**src/rtl/reorder_buffer.sv**
```systemverilog
// Reorder buffer: entries are allocated in program order, complete out of order on the writeback
// ports, and retire in order (up to COMMIT_WIDTH per cycle); an excepting head entry flushes all.
module reorder_buffer #(
  parameter int unsigned ROB_ENTRIES  = 16,
  parameter int unsigned NUM_PREGS    = 64,
  parameter int unsigned NUM_AREGS    = 32,
  parameter int unsigned WB_PORTS     = 2,
  parameter int unsigned COMMIT_WIDTH = 2,
  localparam int unsigned IW = $clog2(ROB_ENTRIES),
  localparam int unsigned PW = $clog2(NUM_PREGS),
  localparam int unsigned AW = $clog2(NUM_AREGS)
) (
  input  logic                       clk,
  input  logic                       rst_n,
  input  logic                       alloc_valid,
  output logic                       alloc_ready,
  output logic [IW-1:0]              alloc_idx,
  input  logic                       alloc_has_dest,
  input  logic [AW-1:0]              alloc_areg,
  input  logic [PW-1:0]              alloc_preg,
  input  logic [PW-1:0]              alloc_old_preg,
  input  logic                       alloc_mbegin,
  input  logic                       alloc_mend,
  input  logic [WB_PORTS-1:0]        wb_valid,
  input  logic [WB_PORTS*IW-1:0]     wb_idx,
  input  logic [WB_PORTS-1:0]        wb_exc,
  output logic [COMMIT_WIDTH-1:0]    commit_valid,
  output logic [COMMIT_WIDTH-1:0]    commit_has_dest,
  output logic [COMMIT_WIDTH*AW-1:0] commit_areg,
  output logic [COMMIT_WIDTH*PW-1:0] commit_preg,
  output logic [COMMIT_WIDTH*PW-1:0] commit_free_preg,
  output logic                       flush,
  output logic                       irq_ok,
  output logic [IW:0]                count
);

  typedef logic [IW:0]   ptr_t;
  typedef logic [IW-1:0] idx_t;

  // Control state
  logic [ROB_ENTRIES-1:0] valid_q;
  logic [ROB_ENTRIES-1:0] busy_q;
  logic [ROB_ENTRIES-1:0] exc_q;
  ptr_t                   head_q;
  ptr_t                   tail_q;
  ptr_t                   count_q;
  logic                   last_mend_q;

  // Payload state, only meaningful while the matching valid bit is set
  logic [ROB_ENTRIES-1:0] has_dest_q;
  logic [ROB_ENTRIES-1:0] mbegin_q;
  logic [ROB_ENTRIES-1:0] mend_q;
  logic [AW-1:0]          areg_q     [ROB_ENTRIES];
  logic [PW-1:0]          preg_q     [ROB_ENTRIES];
  logic [PW-1:0]          old_preg_q [ROB_ENTRIES];

  idx_t head_idx;
  idx_t tail_idx;
  logic alloc_fire;

  assign head_idx = head_q[IW-1:0];
  assign tail_idx = tail_q[IW-1:0];

  assign flush       = valid_q[head_idx] & ~busy_q[head_idx] & exc_q[head_idx];
  assign alloc_ready = (count_q < ptr_t'(ROB_ENTRIES)) & ~flush;
  assign alloc_fire  = alloc_valid & alloc_ready;
  assign alloc_idx   = tail_idx;
  assign count       = count_q;
  assign irq_ok      = (count_q == '0) | last_mend_q;

  // mbegin is kept per entry for debug visibility; nothing downstream consumes it yet.
  logic unused_mbegin;
  assign unused_mbegin = ^mbegin_q;

  // Writeback decode: same-tag hits on several ports OR their exception flags.
  logic [ROB_ENTRIES-1:0] wb_hit;
  logic [ROB_ENTRIES-1:0] wb_exc_set;

  always_comb begin
    wb_hit     = '0;
    wb_exc_set = '0;
    for (int unsigned p = 0; p < WB_PORTS; p++) begin
      idx_t wb_tag;
      wb_tag = wb_idx[p*IW +: IW];
      if (wb_valid[p] && valid_q[wb_tag]) begin
        wb_hit[wb_tag]     = 1'b1;
        wb_exc_set[wb_tag] = wb_exc_set[wb_tag] | wb_exc[p];
      end
    end
  end

  // Commit lanes: a lane retires only if every older lane also retires.
  idx_t [COMMIT_WIDTH-1:0] lane_idx;
  ptr_t                    ncommit;
  logic                    last_mend_d;
  logic                    chain;

  always_comb begin
    chain            = ~flush;
    ncommit          = '0;
    last_mend_d      = last_mend_q;
    lane_idx         = '0;
    commit_valid     = '0;
    commit_has_dest  = '0;
    commit_areg      = '0;
    commit_preg      = '0;
    commit_free_preg = '0;
    for (int unsigned k = 0; k < COMMIT_WIDTH; k++) begin
      lane_idx[k] = head_idx + idx_t'(k);
      chain = chain & (ptr_t'(k) < count_q) & valid_q[lane_idx[k]] &
              ~busy_q[lane_idx[k]] & ~exc_q[lane_idx[k]];
      commit_valid[k] = chain;
      if (chain) begin
        ncommit                       = ncommit + ptr_t'(1);
        last_mend_d                   = mend_q[lane_idx[k]];
        commit_has_dest[k]            = has_dest_q[lane_idx[k]];
        commit_areg[k*AW +: AW]       = areg_q[lane_idx[k]];
        commit_preg[k*PW +: PW]       = preg_q[lane_idx[k]];
        commit_free_preg[k*PW +: PW]  = old_preg_q[lane_idx[k]];
      end
    end
  end

  always_ff @(posedge clk or negedge rst_n) begin
    if (!rst_n) begin
      valid_q     <= '0;
      busy_q      <= '0;
      exc_q       <= '0;
      head_q      <= '0;
      tail_q      <= '0;
      count_q     <= '0;
      last_mend_q <= 1'b1;
    end else if (flush) begin
      // Writebacks and allocation in the flush cycle are dropped with everything else.
      valid_q     <= '0;
      head_q      <= '0;
      tail_q      <= '0;
      count_q     <= '0;
      last_mend_q <= 1'b1;
    end else begin
      for (int unsigned i = 0; i < ROB_ENTRIES; i++) begin
        if (wb_hit[i]) begin
          busy_q[i] <= 1'b0;
          exc_q[i]  <= wb_exc_set[i];
        end
      end
      for (int unsigned k = 0; k < COMMIT_WIDTH; k++) begin
        if (commit_valid[k]) begin
          valid_q[lane_idx[k]] <= 1'b0;
        end
      end
      // The tail slot is never a retiring slot: allocation is blocked when full.
      if (alloc_fire) begin
        valid_q[tail_idx] <= 1'b1;
        busy_q[tail_idx]  <= 1'b1;
        exc_q[tail_idx]   <= 1'b0;
        tail_q            <= tail_q + ptr_t'(1);
      end
      head_q  <= head_q + ncommit;
      count_q <= count_q + ptr_t'(alloc_fire) - ncommit;
      if (ncommit != '0) begin
        last_mend_q <= last_mend_d;
      end
    end
  end

  always_ff @(posedge clk) begin
    if (alloc_fire) begin
      has_dest_q[tail_idx] <= alloc_has_dest;
      mbegin_q[tail_idx]   <= alloc_mbegin;
      mend_q[tail_idx]     <= alloc_mend;
      areg_q[tail_idx]     <= alloc_areg;
      preg_q[tail_idx]     <= alloc_preg;
      old_preg_q[tail_idx] <= alloc_old_preg;
    end
  end

  // Occupancy must always equal the wrap-aware pointer distance.
  a_count_matches_ptrs: assert property (@(posedge clk) disable iff (!rst_n)
    count_q == (tail_q - head_q));

  a_no_commit_on_flush: assert property (@(posedge clk) disable iff (!rst_n)
    !(flush && (commit_valid != '0)));

endmodule
```
**config.mk**
```make
export PLATFORM = asap7
export DESIGN_NAME = reorder_buffer
export DESIGN_NICKNAME = d
export VERILOG_FILES = /design/src/rtl/reorder_buffer.sv
export SDC_FILE = /design/constraint.sdc
export NUM_CORES = 1
export LEC_CHECK = 0
export ABC_AREA = 1
export BUFFER_PORTS_ARGS = -buffer_cell BUFx2_ASAP7_75t_R
export CAP_MARGIN = 20
export CORE_ASPECT_RATIO = 0.9
export CORE_MARGIN = 2.5
export CORE_UTILIZATION = 39
export CORNER = TC
export CTS_CLUSTER_SIZE = 20
export DETAILED_ROUTE_END_ITERATION = 8
export PLACE_DENSITY = 0.67
export REMOVE_ABC_BUFFERS = 1
export SLEW_MARGIN = 15
export SYNTH_ARGS = -nofsm -noshare
export SYNTH_HDL_FRONTEND = slang
export SYNTH_SLANG_ARGS = --single-unit
```
**constraint.sdc**
```tcl
# times in ps, capacitances in fF
create_clock -name clk -period 510 [get_ports clk]
set_clock_uncertainty 10 [all_clocks]
set_input_delay 153 -clock clk [delete_from_list [all_inputs] [get_ports clk]]
set_output_delay 153 -clock clk [all_outputs]
set_load 2 [all_outputs]
```
==> metrics.txt, run 1 <==
# TYPE chip_impl_metric gauge
chip_impl_info{name="hp-start",value="busy_q[15]$_DFFE_PN0N_"} 1
chip_impl_metric{name="netlist_area",unit="sq um"} 318.6
chip_impl_metric{name="fp.dieH",unit="um"} 32.12
chip_impl_metric{name="global_route.overflow_total",unit=""} 0
chip_impl_info{name="status",value="finished with violations"} 1
chip_impl_metric{name="crit_fanout",unit=""} 7
chip_impl_info{name="violated_checks",value="setup timing"} 1
chip_impl_metric{name="globalRouteTotalUtil",unit="%"} 8.431
chip_impl_metric{name="multi_input_comb_area",unit="sq um"} 171.2
chip_impl_metric{name="detail_route.wirelength.m2",unit="um"} 3235
chip_impl_metric{name="worstPathArrival",unit="ps"} 497
chip_impl_info{name="timing.critical_path.max_delay_family",value="buffers and inverters"} 1
chip_impl_metric{name="reg2reg_depth",unit=""} 21
chip_impl_metric{name="critical_path_buf_inv_count",unit=""} 7
chip_impl_info{name="maxUsedRoutingLayer",value="M5"} 1
chip_impl_metric{name="first_pass_grt_wire_length",unit="um"} 12290
chip_impl_metric{name="coreArea",unit="sq um"} 804.0
chip_impl_info{name="timing.hold.worst.class",value="register to register"} 1
chip_impl_info{name="holdPathEnd",value="busy_q[15]$_DFFE_PN0N_"} 1
chip_impl_metric{name="grt_pass1_vias",unit=""} 21640
chip_impl_metric{name="total_cts_buffers",unit=""} 22
chip_impl_metric{name="critical_path.max_stage_delay",unit="ps"} 73
chip_impl_info{name="rr_startpoint",value="head_q[1]$_DFF_PN0_"} 1
chip_impl_metric{name="worst_slew_margin_rel",unit="%"} 37.49
chip_impl_metric{name="maximum_number_of_pins_on_one_net_before_global_route_repair",unit=""} 85
chip_impl_info{name="synth_top_cells_by_area",value="DFFHQNx1 28%, AO22x1 11%, NOR2x1 9.5%"} 1
chip_impl_metric{name="synthDominantCellAreaShare",unit="%"} 27.82
chip_impl_metric{name="drt-vias-per-instance",unit=""} 8.203
chip_impl_metric{name="synth_sequential_area_ratio",unit="%"} 35.20
chip_impl_info{name="critical-path-slowest-cell",value="DFFASRHQNx1"} 1
chip_impl_metric{name="syn_area_per_cell",unit="sq um"} 0.1206
chip_impl_info{name="crit_path_cell_trace",value="BUFx3 -> NOR2x2 -> BUFx3 -> NOR2x1 -> NOR2x1 -> INVx2 -> BUFx3 -> OR3x1 -> NAND2x1 -> NAND3x1 -> INVx3 -> BUFx3 -> OA21x2 -> BUFx2"} 1
chip_impl_info{name="path_common_cell",value="BUFx3"} 1
chip_impl_metric{name="clk_transition_reported_paths",unit="ps"} 17
chip_impl_metric{name="regArea",unit="sq um"} 112.1
chip_impl_metric{name="die_width",unit="um"} 35.13
chip_impl_metric{name="min_period",unit="ps"} 660.3
chip_impl_info{name="cts_tree",value="built"} 1
chip_impl_metric{name="nets",unit=""} 2855
chip_impl_metric{name="gp_routability_congestion",unit=""} 0.5860
chip_impl_metric{name="yosys.cell_types.count",unit=""} 35
chip_impl_metric{name="share_of_post_route_cells_with_drive_strength_above_1",unit="%"} 20.66
chip_impl_info{name="cts_root_cell",value="BUFx8"} 1
chip_impl_metric{name="synth_warnings",unit=""} 1
chip_impl_metric{name="maxSlewViolCount",unit=""} 0
chip_impl_metric{name="num_antenna_cells",unit=""} 0
chip_impl_metric{name="vdd_ir_drop_max",unit="V"} 0.005477
chip_impl_info{name="synth_area_leader_cell",value="DFFHQNx1"} 1
chip_impl_metric{name="boundaryPins",unit=""} 85
chip_impl_metric{name="tightest_slew",unit="ps"} 200.0
chip_impl_metric{name="cellPowerDensity",unit="nW/um^2"} 14210
chip_impl_metric{name="m3_routed_length",unit="um"} 4143
chip_impl_metric{name="detail_route.iter0.violations",unit=""} 663
chip_impl_metric{name="worst_hold_slack_after_final_layout",unit="ps"} 53.16
chip_impl_metric{name="remaining_routing_drc_violations",unit=""} 0
chip_impl_info{name="grt_setup_unrepaired",value="yes"} 1
chip_impl_info{name="timing.rr.end",value="count[3]$_DFF_PN0_"} 1
chip_impl_info{name="critical_path.startpoint_type",value="register"} 1
chip_impl_metric{name="fin_crit_sh",unit="%"} 129.5
chip_impl_metric{name="m4WireLength",unit="um"} 1132
chip_impl_metric{name="worst_slack",unit="ps"} -150.3
chip_impl_metric{name="routed_wl",unit="um"} 8683
chip_impl_metric{name="final_hold_fails",unit=""} 0
chip_impl_metric{name="setup-tns-final",unit="ps"} -9397
chip_impl_metric{name="floorplan.initialDensity",unit="%"} 39.63
chip_impl_metric{name="final-setup-viol-count",unit=""} 354
chip_impl_metric{name="h_tree_depth",unit=""} 1
chip_impl_metric{name="cts.sinks",unit=""} 366
chip_impl_metric{name="detailedRoute.firstPassIterationCount",unit=""} 4
chip_impl_metric{name="area_growth",unit="%"} 12.12
chip_impl_metric{name="routed-via-count",unit=""} 25230
chip_impl_metric{name="worst_hold_path.num_cells",unit=""} 1
chip_impl_info{name="cp-end-kind",value="output pin"} 1
chip_impl_metric{name="dpl.hpwl",unit="um"} 5569
chip_impl_metric{name="flop_and_latch_count_out_of_synthesis",unit=""} 366
chip_impl_metric{name="cellLeakagePower",unit="nW"} 334.8
chip_impl_metric{name="post_place_setup_slack",unit="ps"} -48.23
chip_impl_metric{name="ff2ff_setup_slack",unit="ps"} -72
chip_impl_metric{name="max_clock_freq",unit="MHz"} 1514
chip_impl_metric{name="port-buffer-count",unit=""} 83
chip_impl_metric{name="route.antenna.remaining_nets",unit=""} 0
chip_impl_metric{name="worst_ep_required_time",unit="ps"} 347
chip_impl_metric{name="fillerInstances",unit=""} 3936
chip_impl_info{name="path_class",value="register to output pin"} 1
chip_impl_metric{name="floorplan.rows",unit=""} 99
chip_impl_metric{name="worst_skew_pair.late_latency",unit="ps"} 100
chip_impl_metric{name="holdBufCountCts",unit=""} 0
chip_impl_metric{name="max-cap-violations",unit=""} 0
chip_impl_metric{name="drt-wirelength-per-cell",unit="um"} 2.824
chip_impl_metric{name="cts_buffer_depth",unit=""} 3
chip_impl_metric{name="total_power",unit="mW"} 5.075
chip_impl_metric{name="syn_inst",unit=""} 2642
chip_impl_metric{name="die_area",unit="sq um"} 1128
## layout by cell type (no fill, tap or decap), types with 15 or more instances in the layout
master | Yosys | layout
INVx1 | 427 | 425
NOR2x1 | 346 | 344
AO21x1 | 340 | 340
DFFHQNx1 | 304 | 304
AO22x1 | 259 | 256
OA21x2 | 156 | 156
BUFx6f | 11 | 112
BUFx3 | 24 | 112
NAND2x1 | 109 | 105
AO221x1 | 99 | 99
OAI21x1 | 64 | 64
DFFASRHQNx1 | 62 | 62
TIEHIx1 | 1 | 62
OR3x1 | 59 | 53
BUFx2 | 175 | 50
AND3x1 | 39 | 39
AND2x2 | 31 | 29
NOR3x1 | 29 | 29
AOI21x1 | 28 | 28
BUFx12f | 1 | 22
OA211x2 | 19 | 19
BUFx16f | 0 | 19
NAND2x2 | 12 | 16
NAND3x1 | 15 | 15
## registers in the layout, indices dropped and copies added, names as in the netlist
name / count
has_dest_q: 16
mend_q: 16
old_preg_q: 96
valid_q: 16
count: 5
last_mend_q: 1
preg_q: 96
tail_q: 4
exc_q: 16
head_q: 4
areg_q: 80
busy_q: 16
## report_power, final
part	internal, mW	switching [mW]	total [mW]
Combinational	1.32	1.48	2.80
Clock	0.309	0.307	0.616
Sequential	1.52	0.145	1.66
## kinds of logic (layout without fill, tap and decap cells)
logic type                 after synthesis  after routing  share of synthesized area [%]
AOI/OAI and AO/OA                      975            975                          34.09
xor gates and xnor gates                 4              4                         0.2013
adders and majority gates                2              2                         0.1281
buffers and inverters                  644            768                          11.25
DFF                                    366            366                          35.20
other                                    1             62                        0.01373
and+or+nand+nor                        650            650                          19.12
## through the flow
stage	cells	util [%]	cell area, sq um
5_1_grt	3075	44.43	357.2
6_report	3075	44.43	357.2
3_3_place_gp	2996	41.88	336.7
3_5_place_dp	2996	41.88	336.7
2_1_floorplan	2491	-	304.4
4_1_cts	3044	43.43	349.2
## layout make-up
type                            instances  share of cell area (%)
Clock buffer                           30                   2.090
Timing Repair Buffer                  302                   10.24
Tie cell                               62                  0.7591
Clock inverter                          3                  0.1918
Multi-Input combinational cell       1631                   47.91
Timing Repair inverter                  1                 0.02449
Tap cell                              248                   2.024
Sequential cell                       366                   31.39
Inverter                              432                   5.363
## per-layer routing
layer	GRT usage (%)	up-vias
M3	16.86	1883
M7	0	-
M5	1.230	0
M1	-	9191
M2	20.70	14020
M4	2.062	130
M6	0	0
## cell usage after synthesis (all sizes together)
master	instances
INV	432
NOR2	347
AO21	340
DFFHQN	304
AO22	259
BUF	212
OA21	156
NAND2	121
AO221	99
OAI21	64
DFFASRHQN	62
OR3	59
AND3	39
AND2	31
NOR3	29
AOI21	28
OA211	19
NAND3	15
OAI22	7
AND4	5
XOR2	4
OR2	3
AOI221	2
FA	2
AOI22	1
OR4	1
TIEHI	1
## how the worst max path moves through the flow
stage | from | end | slack [ps] | depth (start not counted)
after floorplan | head_q[1]$_DFF_PN0_ | flush | -492 | 10
after global placement | head_q[0]$_DFF_PN0_ | commit_areg[5] | -47 | 13
after detailed placement | head_q[0]$_DFF_PN0_ | commit_preg[6] | -48 | 13
after CTS | head_q[0]$_DFF_PN0_ | commit_preg[6] | -154 | 13
after global routing | head_q[1]$_DFF_PN0_ | commit_preg[9] | -165 | 14
final | head_q[1]$_DFF_PN0_ | commit_areg[7] | -150 | 14
## timing repair
action	4_1_cts	5_1_grt
gates cloned	6	16
pin swaps	2	22
resized for setup	69	132
endpoints found under the setup margin	330	372
setup buffers	10	18
(Power assumes the default switching activity.)
==> run 2, diff against run 1 <==
--- a/config.mk
+++ b/config.mk
@@ -8,13 +8,15 @@
 export ABC_AREA = 1
 export BUFFER_PORTS_ARGS = -buffer_cell BUFx2_ASAP7_75t_R
 export CAP_MARGIN = 20
+export CELL_PAD_IN_SITES_DETAIL_PLACEMENT = 2
+export CELL_PAD_IN_SITES_GLOBAL_PLACEMENT = 2
 export CORE_ASPECT_RATIO = 0.9
 export CORE_MARGIN = 2.5
-export CORE_UTILIZATION = 39
+export CORE_UTILIZATION = 37
 export CORNER = TC
 export CTS_CLUSTER_SIZE = 20
 export DETAILED_ROUTE_END_ITERATION = 8
-export PLACE_DENSITY = 0.67
+export PLACE_DENSITY_LB_ADDON = 0.1
 export REMOVE_ABC_BUFFERS = 1
 export SLEW_MARGIN = 15
 export SYNTH_ARGS = -nofsm -noshare
==> run 2 against run 1 <==
The flow still finishes with violations (setup timing). Sequential power barely moved. Maximum frequency fell by 1.5%. Register-to-register slack improved by 20 ps. Sequential share of layout area fell by 0.50 points. Worst hold slack got worse by 0.74 ps. Non-clock buffer count rose by 33. Die area rose by 4.6%. Worst setup slack got worse by 9.9 ps. Global-route usage rose by 0.88 points.
==> metrics.txt, run 2 (synthesized netlist as in run 1, its figures left out) <==
# TYPE chip_impl_metric gauge
chip_impl_info{name="status",value="finished with violations"} 1
chip_impl_info{name="violated_checks",value="setup timing"} 1
chip_impl_metric{name="detail_route.iter0.violations",unit=""} 600
chip_impl_metric{name="worstPathArrival",unit="ps"} 507
chip_impl_metric{name="m4WireLength",unit="um"} 591
chip_impl_metric{name="cts.sinks",unit=""} 366
chip_impl_metric{name="final-setup-viol-count",unit=""} 373
chip_impl_metric{name="max_clock_freq",unit="MHz"} 1492
chip_impl_metric{name="drt-vias-per-instance",unit=""} 8.179
chip_impl_metric{name="fp.dieH",unit="um"} 32.84
chip_impl_metric{name="worst_slack",unit="ps"} -160.2
chip_impl_metric{name="port-buffer-count",unit=""} 83
chip_impl_metric{name="nets",unit=""} 2890
chip_impl_metric{name="remaining_routing_drc_violations",unit=""} 0
chip_impl_metric{name="detail_route.wirelength.m2",unit="um"} 4381
chip_impl_metric{name="detailedRoute.firstPassIterationCount",unit=""} 5
chip_impl_info{name="critical_path.startpoint_type",value="register"} 1
chip_impl_metric{name="cellLeakagePower",unit="nW"} 336.9
chip_impl_metric{name="routed_wl",unit="um"} 10080
chip_impl_metric{name="vdd_ir_drop_max",unit="V"} 0.004429
chip_impl_metric{name="area_growth",unit="%"} 13.94
chip_impl_metric{name="boundaryPins",unit=""} 85
chip_impl_metric{name="holdBufCountCts",unit=""} 0
chip_impl_info{name="path_class",value="register to output pin"} 1
chip_impl_metric{name="max-cap-violations",unit=""} 0
chip_impl_info{name="final_cell_mix",value="424 x INVx1, 340 x AO21x1, 304 x DFFHQNx1, 277 x NOR2x1, 251 x AO22x1"} 1
chip_impl_metric{name="post_place_setup_slack",unit="ps"} -37.44
chip_impl_metric{name="regArea",unit="sq um"} 112.1
chip_impl_info{name="critical-path-slowest-cell",value="DFFASRHQNx1"} 1
chip_impl_metric{name="sw_frac_of_total",unit="%"} 38.52
chip_impl_info{name="cts_tree",value="built"} 1
chip_impl_metric{name="coreArea",unit="sq um"} 850.7
chip_impl_info{name="cp-end-kind",value="output pin"} 1
chip_impl_info{name="hp-start",value="busy_q[15]$_DFFE_PN0N_"} 1
chip_impl_metric{name="maxSlewViolCount",unit=""} 0
chip_impl_metric{name="share_of_post_route_cells_with_drive_strength_above_1",unit="%"} 24.28
chip_impl_info{name="layout.cells.most_common",value="INVx1"} 1
chip_impl_info{name="path_common_cell",value="BUFx3"} 1
chip_impl_metric{name="multi_input_comb_area",unit="sq um"} 175.0
chip_impl_metric{name="cts_buffer_depth",unit=""} 3
chip_impl_info{name="grt_setup_unrepaired",value="yes"} 1
chip_impl_metric{name="global_route.overflow_total",unit=""} 0
chip_impl_metric{name="final_hold_fails",unit=""} 0
chip_impl_metric{name="crit_fanout",unit=""} 99
chip_impl_metric{name="grt_pass1_vias",unit=""} 22950
chip_impl_metric{name="first_pass_grt_wire_length",unit="um"} 13840
chip_impl_metric{name="worst_hold_slack_after_final_layout",unit="ps"} 52.43
chip_impl_metric{name="setup-tns-final",unit="ps"} -11533
chip_impl_metric{name="num_antenna_cells",unit=""} 0
chip_impl_info{name="rr_startpoint",value="head_q[0]$_DFF_PN0_"} 1
chip_impl_info{name="startpoint_of_the_worst_setup_timing_path",value="head_q[0]$_DFF_PN0_"} 1
chip_impl_metric{name="cellPowerDensity",unit="nW/um^2"} 14350
chip_impl_metric{name="final_standard_cell_utilization_of_the_core",unit="%"} 42.68
chip_impl_metric{name="h_tree_depth",unit=""} 1
chip_impl_metric{name="m3_routed_length",unit="um"} 4950
chip_impl_metric{name="fillerInstances",unit=""} 5326
chip_impl_metric{name="floorplan.initialDensity",unit="%"} 37.46
chip_impl_metric{name="routed-via-count",unit=""} 25540
chip_impl_metric{name="pwr-share-seq",unit="%"} 31.9
chip_impl_metric{name="die_width",unit="um"} 35.93
chip_impl_metric{name="worst_skew_pair.late_latency",unit="ps"} 100
chip_impl_metric{name="tightest_slew",unit="ps"} 235.5
chip_impl_metric{name="combPwrFrac",unit="%"} 54.9
chip_impl_metric{name="floorplan.rows",unit=""} 102
chip_impl_info{name="crit_path_cell_trace",value="BUFx3 -> NOR2x2 -> BUFx3 -> BUFx3 -> BUFx3 -> BUFx12f -> AO22x1 -> OR3x1 -> OA211x2 -> OA21x2 -> BUFx6f"} 1
chip_impl_info{name="maxUsedRoutingLayer",value="M5"} 1
chip_impl_metric{name="share_clk_of_total_power",unit="%"} 13.2
chip_impl_metric{name="fin_crit_sh",unit="%"} 131.4
chip_impl_metric{name="globalRouteTotalUtil",unit="%"} 9.310
chip_impl_metric{name="worst_slew_margin_rel",unit="%"} 26.39
chip_impl_metric{name="min_period",unit="ps"} 670.2
chip_impl_metric{name="gp_routability_congestion",unit=""} 0.5659
chip_impl_metric{name="drt-wirelength-per-cell",unit="um"} 3.229
chip_impl_metric{name="power_report.internal_total",unit="mW"} 3.203
chip_impl_metric{name="total_cts_buffers",unit=""} 23
chip_impl_metric{name="dpl.hpwl",unit="um"} 6497
chip_impl_metric{name="critical_path.max_stage_delay",unit="ps"} 69
chip_impl_metric{name="p_sw",unit="mW"} 2.007
chip_impl_metric{name="route.antenna.remaining_nets",unit=""} 0
chip_impl_info{name="reg_top3",value="old_preg_q: 96 flops, preg_q: 96 flops, areg_q: 80 flops"} 1
chip_impl_info{name="timing.hold.worst.class",value="register to register"} 1
chip_impl_metric{name="clk_transition_reported_paths",unit="ps"} 18
chip_impl_metric{name="maximum_number_of_pins_on_one_net_before_global_route_repair",unit=""} 100
chip_impl_metric{name="die_area",unit="sq um"} 1180
chip_impl_info{name="cts_root_cell",value="BUFx8"} 1
chip_impl_metric{name="worst_ep_required_time",unit="ps"} 347
[run 2: cell types whose count changed in the layout (fill, tap and decap cells not counted), sizes merged]
cell	previous run	this run
BUF	332	371
INV	435	436
[run 2: final timing paths]
kind	to	slack [ps]	depth (start not counted)
worst max register to register	count[3]$_DFF_PN0_	-51	19
worst max-delay path	commit_preg[9]	-160	11
min in group asynchronous	exc_q[7]$_DFFE_PN0N_	58	1
worst min register to register	busy_q[15]$_DFFE_PN0N_	52	1
max in group asynchronous	busy_q[0]$_DFFE_PN0N_	327	2
worst min-delay path	busy_q[15]$_DFFE_PN0N_	52	1
[run 2: layout make-up]
class | count | area share (%)
multi-input cells | 1631 | 48.21
well taps | 256 | 2.056
repair buffers | 335 | 10.17
flip-flops and latches | 366 | 30.89
inverters | 432 | 5.293
clock buffers | 36 | 2.418
repair inverters | 2 | 0.04016
tie cells | 62 | 0.7470
clock inverters | 3 | 0.1727
[run 2: routing by layer]
metal  global-route usage (%)  vias up
M1                          -     9266
M7                          0        -
M3                      19.76     1085
M2                      22.81    15090
M4                      1.051      106
M5                      1.041        0
M6                          0        0
[run 2: what timing repair did]
| action | CTS | global route |
|---|---|---|
| gates resized for setup | 60 | 146 |
| setup buffers | 13 | 28 |
| pin swaps | 19 | 21 |
| setup endpoints to repair | 318 | 319 |
| gates cloned | 5 | 19 |
| endpoints found under the hold margin | 0 | 0 |
[run 2: power by group through the flow]
stage	registers [mW]	logic (mW)	clock network, mW
3_5_place_dp	1.69	2.70	0
2_1_floorplan	1.69	1.99	0
4_1_cts	1.66	2.79	0.694
3_3_place_gp	1.69	2.67	0
5_1_grt	1.68	2.99	0.719
6_report	1.66	2.86	0.687
[run 2: metrics by stage]
step / instance area (sq um) / instances / total power [mW]
final: 363.0 / 3123 / 5.210
after global routing: 363.0 / 3123 / 5.391
after CTS: 351.7 / 3080 / 5.146
after detailed placement: 339.0 / 3024 / 4.397
after global placement: 339.0 / 3024 / 4.356
after floorplan: 304.4 / 2491 / 3.674
[run 2: critical path: cells and delay by family, from the launching register on]
family	cells	cell delay, ps
flops	1	69
compound gates	3	114
simple gates	2	45
buf+inv	6	127
